[config.mk]
export PLATFORM = ihp-sg13g2
export DESIGN_NAME = branch_predictor_bht
export DESIGN_NICKNAME = d
export VERILOG_FILES = /design/src/rtl/branch_pred_pkg.sv /design/src/rtl/bht_table.sv /design/src/rtl/branch_predictor_bht.sv
export SDC_FILE = /design/constraint.sdc
export NUM_CORES = 2
export LEC_CHECK = 0
export BUFFER_PORTS_ARGS = -buffer_cell sg13g2_buf_2
export CAP_MARGIN = 10
export CORE_ASPECT_RATIO = 1.1
export CORE_MARGIN = 18
export CORE_UTILIZATION = 45
export DETAILED_ROUTE_END_ITERATION = 8
export PLACE_DENSITY = 0.63
export SKIP_LAST_GASP = 1
export SLEW_MARGIN = 20
export SYNTH_ARGS = -nofsm -noshare
export SYNTH_HDL_FRONTEND = slang
export SYNTH_SLANG_ARGS = --single-unit
[constraint.sdc]
create_clock -name clk -period 35.9 [get_ports clk]
set_input_delay 7.18 -clock clk [delete_from_list [all_inputs] [get_ports clk]]
set_output_delay 7.18 -clock clk [all_outputs]
set_load 0.01 [all_outputs]
[src/rtl/branch_pred_pkg.sv]
// branch_pred_pkg: 2-bit saturating counter encodings and step function shared by the predictor.
package branch_pred_pkg;
    localparam int CTR_W = 2;
    typedef enum logic [CTR_W-1:0] {SNT = 2'b00, WNT = 2'b01, WT = 2'b10, ST = 2'b11} ctr_e;
    function automatic ctr_e sat_step(ctr_e cnt, logic taken);
        return taken ? (cnt == ST ? ST : ctr_e'(cnt + 2'd1)) : (cnt == SNT ? SNT : ctr_e'(cnt - 2'd1));
    endfunction
endpackage

[src/rtl/bht_table.sv]
// bht_table: direct-mapped BHT/BTB with async clear, a combinational lookup port and a training write port.
module bht_table import branch_pred_pkg::*; #(
    parameter int ADDR_WIDTH = 32,
    parameter int INDEX_BITS = 4,
    parameter int TAG_BITS   = ADDR_WIDTH - INDEX_BITS - 2
) (
    input  logic                  clk,
    input  logic                  rst,
    input  logic [INDEX_BITS-1:0] rd_idx_i,
    input  logic [TAG_BITS-1:0]   rd_tag_i,
    output logic                  rd_hit_o,
    output logic                  rd_taken_o,
    output logic [ADDR_WIDTH-1:0] rd_target_o,
    input  logic                  wr_en_i,
    input  logic [INDEX_BITS-1:0] wr_idx_i,
    input  logic [TAG_BITS-1:0]   wr_tag_i,
    input  logic                  wr_taken_i,
    input  logic [ADDR_WIDTH-1:0] wr_target_i
);
    localparam int ENTRIES = 1 << INDEX_BITS;
    logic                  valid_q  [ENTRIES];
    logic [TAG_BITS-1:0]   tag_q    [ENTRIES];
    logic [ADDR_WIDTH-1:0] target_q [ENTRIES];
    ctr_e                  ctr_q    [ENTRIES];
    logic                  wr_hit;
    ctr_e                  ctr_d;
    assign rd_hit_o    = valid_q[rd_idx_i] && tag_q[rd_idx_i] == rd_tag_i;
    assign rd_taken_o  = ctr_q[rd_idx_i][1];
    assign rd_target_o = target_q[rd_idx_i];
    assign wr_hit      = valid_q[wr_idx_i] && tag_q[wr_idx_i] == wr_tag_i;
    // A miss only allocates when taken, and always starts weakly taken.
    assign ctr_d       = wr_hit ? sat_step(ctr_q[wr_idx_i], wr_taken_i) : WT;
    always_ff @(posedge clk or posedge rst) begin
        if (rst) begin
            for (int i = 0; i < ENTRIES; i++) begin
                valid_q[i]  <= 1'b0;
                tag_q[i]    <= '0;
                target_q[i] <= '0;
                ctr_q[i]    <= WNT;
            end
        end else if (wr_en_i && (wr_hit || wr_taken_i)) begin
            valid_q[wr_idx_i] <= 1'b1;
            tag_q[wr_idx_i]   <= wr_tag_i;
            ctr_q[wr_idx_i]   <= ctr_d;
            if (wr_taken_i) target_q[wr_idx_i] <= wr_target_i;
        end
    end
endmodule

[src/rtl/branch_predictor_bht.sv]
// branch_predictor_bht: IF-stage dynamic prediction, EX-stage training, mispredict redirect/flush and stats.
module branch_predictor_bht import branch_pred_pkg::*; #(
    parameter int ADDR_WIDTH = 32,
    parameter int INDEX_BITS = 4,
    parameter int CNT_WIDTH  = 32
) (
    input  logic                  clk,
    input  logic                  rst,
    input  logic [ADDR_WIDTH-1:0] if_pc,
    output logic                  pred_taken,
    output logic [ADDR_WIDTH-1:0] pred_target,
    input  logic                  ex_valid,
    input  logic                  ex_is_branch,
    input  logic [ADDR_WIDTH-1:0] ex_pc,
    input  logic                  ex_taken,
    input  logic [ADDR_WIDTH-1:0] ex_target,
    input  logic                  ex_pred_taken,
    input  logic [ADDR_WIDTH-1:0] ex_pred_target,
    output logic                  mispredict,
    output logic [ADDR_WIDTH-1:0] redirect_pc,
    output logic                  IF_flush,
    output logic                  ID_flush,
    output logic [CNT_WIDTH-1:0]  branch_count,
    output logic [CNT_WIDTH-1:0]  mispred_count
);
    localparam int TAG_BITS = ADDR_WIDTH - INDEX_BITS - 2;
    logic                  rd_hit, rd_taken, resolve;
    logic [ADDR_WIDTH-1:0] rd_target;
    logic [CNT_WIDTH-1:0]  branch_count_q, branch_count_d, mispred_count_q, mispred_count_d;
    bht_table #(.ADDR_WIDTH(ADDR_WIDTH), .INDEX_BITS(INDEX_BITS), .TAG_BITS(TAG_BITS)) u_table (
        .clk         (clk),
        .rst         (rst),
        .rd_idx_i    (if_pc[INDEX_BITS+1:2]),
        .rd_tag_i    (if_pc[ADDR_WIDTH-1:INDEX_BITS+2]),
        .rd_hit_o    (rd_hit),
        .rd_taken_o  (rd_taken),
        .rd_target_o (rd_target),
        .wr_en_i     (resolve),
        .wr_idx_i    (ex_pc[INDEX_BITS+1:2]),
        .wr_tag_i    (ex_pc[ADDR_WIDTH-1:INDEX_BITS+2]),
        .wr_taken_i  (ex_taken),
        .wr_target_i (ex_target)
    );
    assign pred_taken  = rd_hit && rd_taken;
    assign pred_target = pred_taken ? rd_target : if_pc + ADDR_WIDTH'(4);
    // Gating with rst keeps redirects quiet while reset holds, whatever EX still shows.
    assign resolve     = ex_valid && ex_is_branch && !rst;
    assign mispredict  = resolve && ((ex_taken != ex_pred_taken) ||
                         (ex_taken && ex_pred_taken && ex_target != ex_pred_target));
    assign redirect_pc = ex_taken ? ex_target : ex_pc + ADDR_WIDTH'(4);
    assign IF_flush    = mispredict;
    assign ID_flush    = mispredict;
    assign branch_count_d  = branch_count_q + CNT_WIDTH'(resolve && !(&branch_count_q));
    assign mispred_count_d = mispred_count_q + CNT_WIDTH'(mispredict && !(&mispred_count_q));
    always_ff @(posedge clk or posedge rst) begin
        if (rst) begin
            branch_count_q  <= '0;
            mispred_count_q <= '0;
        end else begin
            branch_count_q  <= branch_count_d;
            mispred_count_q <= mispred_count_d;
        end
    end
    assign branch_count  = branch_count_q;
    assign mispred_count = mispred_count_q;
endmodule

==> reports/metrics.csv <==
stage;metric;value;unit
route;final routed DRC violation total;0;
floorplan;die area;256000;sq um
critical_path;data required time of the worst path;28.72;ns
critical_path;CP Max Fanout;8;
sta;min Tclk post-route;18.57;ns
synth;Yosys warning total;1;
route;routed len/inst;51.7;microns
sta;Final period util;51.7;%
clock_network;Sink Count;1040;
run_status;failing checks;fanout limit;
sta;RSZ-0062 raised after global routing;no;
critical_path;CP startpoint;if_pc[3];
critical_path;CP Class;primary input to output pin;
floorplan;Rows;130;
clock_network;Clock Tree Root;buf_16;
route;DRT iter0 DRCs;2218;
sta;Worst-Margin Slew;1.39;ns
hold_path;hold path start;u_table.ctr_q[28]$_DFFE_PP1P_;
sta;Slew headroom;44.7;%
route;routed via count;35300;
critical_path;R2R depth;15;
synth;Post-Syn Nets;4094;
sta;clk_skew;0.0198;ns
power_and_ir_drop;switching share of power;17.0;%
synth;synthesized area per cell;25.1;sq um
power_and_ir_drop;Switch Pwr;0.000527;W
clock_network;total CTS buffers;179;
synth;synthesized area;99200;sq um
critical_path;Critical R2R Launch;u_table.tag_q[403]$_DFFE_PP0P_;
critical_path;Crit path arrival time;11.39;ns
sta;final setup violation count;0;
hold_path;Hold Path Class;register to register;
layout;fin area;110000;sq um
clock_network;# hold bufs at CTS;0;
placed_design;GPL Wtd Cong;0.555;
power_and_ir_drop;Worst VDD drop;0.689;mV
floorplan;Die H;529;microns
sta;final hold violation count;0;
layout;register area;50900;sq um
floorplan;Initial Utilization;45.1;%
placed_design;DP Area;101000;sq um
floorplan;Die X;484;microns
layout;Area growth, synth to finish;10.4;%
hold_path;Hold Path Stages;2;
route;first-pass iteration count of the detailed router;5;
placed_design;post-DP HPWL;182000;microns
clock_network;post-CTS sizing;0;
hold_path;Worst Hold End;u_table.ctr_q[28]$_DFFE_PP1P_;
power_and_ir_drop;Pwr Density;28.2;nW/um^2
power_and_ir_drop;Pint;0.00256;W
clock_network;CTS tree;done;
sta;max-slew violation count;0;
sta;pins over their fanout limit;1;
layout;Antenna Cells;0;
placed_design;PortBufs;265;
layout;share of cells above drive strength 1;10.3;%
grt;initial antenna violation count;3;
critical_path;capturing element type of the critical path;output pin;
sta;Max Freq;0.0539;GHz
power_and_ir_drop;LEAKAGE;7700;nW
power_and_ir_drop;sequential fraction of design power;56.0;%
critical_path;crit path launch type;primary input;
grt;largest net degree at the start of global routing;17;
clock_network;CTS Buffer Depth;4;
critical_path;worst r2r dst;u_table.tag_q[242]$_DFFE_PP0P_;
layout;multi-input logic area;42900;sq um
grt;number of global-route vias before repair;37000;
clock_network;Clock Latency Late Sink;0.43;ns
grt;GRT overflow;0;
layout;fill count;11400;
synth;Yosys reg bits;1040;
power_and_ir_drop;Clk pwr share;35.8;%
run_status;status;finished, violations left;
grt;gr usage total;11.6;%
clock_network;setup bufs post-CTS;0;
floorplan;core area;220000;sq um
clock_network;Worst-path clk slew;0.02;ns
power_and_ir_drop;Comb pwr share;8.2;%
route;vias per inst;7.71;
floorplan;Tapcells;0;
critical_path;R2R setup slack;31.89;ns
flow_run;max capacitance violation total;0;
grt;first-pass GRT wire length;331000;microns
floorplan;I/O pin count;266;
layout;Final nets;4708;
synth;Post-Syn Instances;3960;
clock_network;H-Tree Level Count;5;
route;Routed Antenna Nets;0;
route;WL final;236000;microns
synth;sequential fraction of the synthesis area;51.3;%
sta;setup TNS;0;ns
synth;Synth cell types;35;
synth;ys flop type;dfrbpq_1;
## layout by cell type, fill, tap and decap left out, types with 60 or more instances in the layout
cell type     n
a21oi_1      60
buf_2       265
nand3_1      83
nand2b_1     64
xnor2_1     124
o21ai_1      61
dfrbpq_1   1040
buf_16      181
nand2_1     136
xor2_1       66
nor2_1      102
mux4_1      384
mux2_1     1001
buf_1       639
inv_1        80
## layer usage
layer | wire length (microns) | vias up | global-route usage, %
Metal5 | 308 | - | 0.0394
Metal4 | 7550 | 25 | 0.272
Metal3 | 109000 | 853 | 19.4
Metal2 | 120000 | 17500 | 27.6
Metal1 | - | 16900 | -
## critical path, stage by stage
cell and delay [ns]:
buf_2 0.17, buf_1 0.26, buf_1 0.27, buf_1 0.25
buf_1 0.27, buf_1 0.25, buf_1 0.23, mux4_1 0.18
mux4_1 0.26, xnor2_1 0.13, nand4_1 0.14, nor2_1 0.11
nand3_1 0.45, buf_1 0.31, buf_1 0.17, buf_1 0.15
buf_1 0.14, buf_1 0.16, nor2_1 0.09, a21oi_1 0.05
buf_2 0.11
## flip-flops by register name, summed over array words and instances (netlist names)
register	cells
branch_count	32
mispred_count	32
u_table.ctr_q	32
u_table.tag_q	416
u_table.target_q	512
u_table.valid_q	16
## stage by stage
step	power [W]	std cells	util [%]	worst slack [ns]	hold WS [ns]
2_1_floorplan	0.00201	3960	-	4.53	0.263
3_3_place_gp	0.00199	4393	46.1	17.50	0.274
3_5_place_dp	0.00199	4393	46.1	17.44	0.276
4_1_cts	0.00309	4574	49.8	17.41	0.283
5_1_grt	0.00315	4574	49.8	17.08	0.296
6_report	0.00309	4574	49.8	17.33	0.282
## power groups by stage
stage                     combinational [W]  clock, W  sequential (W)
final                              0.000253   0.00111         0.00173
after detailed placement           0.000250         0         0.00174
after CTS                          0.000252   0.00110         0.00173
after global routing               0.000268   0.00115         0.00174
after floorplan                    0.000186         0         0.00182
after global placement             0.000249         0         0.00174
## how the worst max path moves through the flow
| stage | endpoint | slack, ns |
|---|---|---|
| after CTS | pred_target[2] | 17.41 |
| after floorplan | IF_flush | 4.53 |
| final | pred_target[2] | 17.33 |
| after global placement | pred_target[2] | 17.50 |
| after global routing | pred_target[2] | 17.08 |
| after detailed placement | pred_target[1] | 17.44 |
## Yosys cell counts, types with 50 or more instances
| master | count | area [sq um] |
|---|---|---|
| nor2_1 | 102 | 740 |
| buf_1 | 321 | 2330 |
| o21ai_1 | 61 | 553 |
| nand2b_1 | 64 | 581 |
| xor2_1 | 66 | 958 |
| mux2_1 | 1001 | 18200 |
| inv_1 | 80 | 435 |
| nand4_1 | 50 | 544 |
| nand3_1 | 83 | 753 |
| a21oi_1 | 60 | 544 |
| mux4_1 | 384 | 14600 |
| buf_2 | 61 | 553 |
| a22oi_1 | 53 | 575 |
| xnor2_1 | 124 | 1800 |
| nand2_1 | 136 | 987 |
| dfrbpq_1 | 1040 | 50900 |
## cell type report
type	count	share of cell area, %
clock buffers	181	7.49
multi-input cells	2369	39.2
flip-flops and latches	1040	46.5
repair buffers	904	6.43
inverters	80	0.397
## cell families after synthesis
family                 count (synthesis)  synth area share (%)
AO/OA/AOI/OAI                        195                  1.98
XOR/XNOR                             190                  2.78
buffers and inverters                551                  5.42
flip-flops                          1040                  51.3
multiplexers                        1385                  33.0
AND/OR/NAND/NOR                      599                  5.45
(Power assumes the default switching activity.)
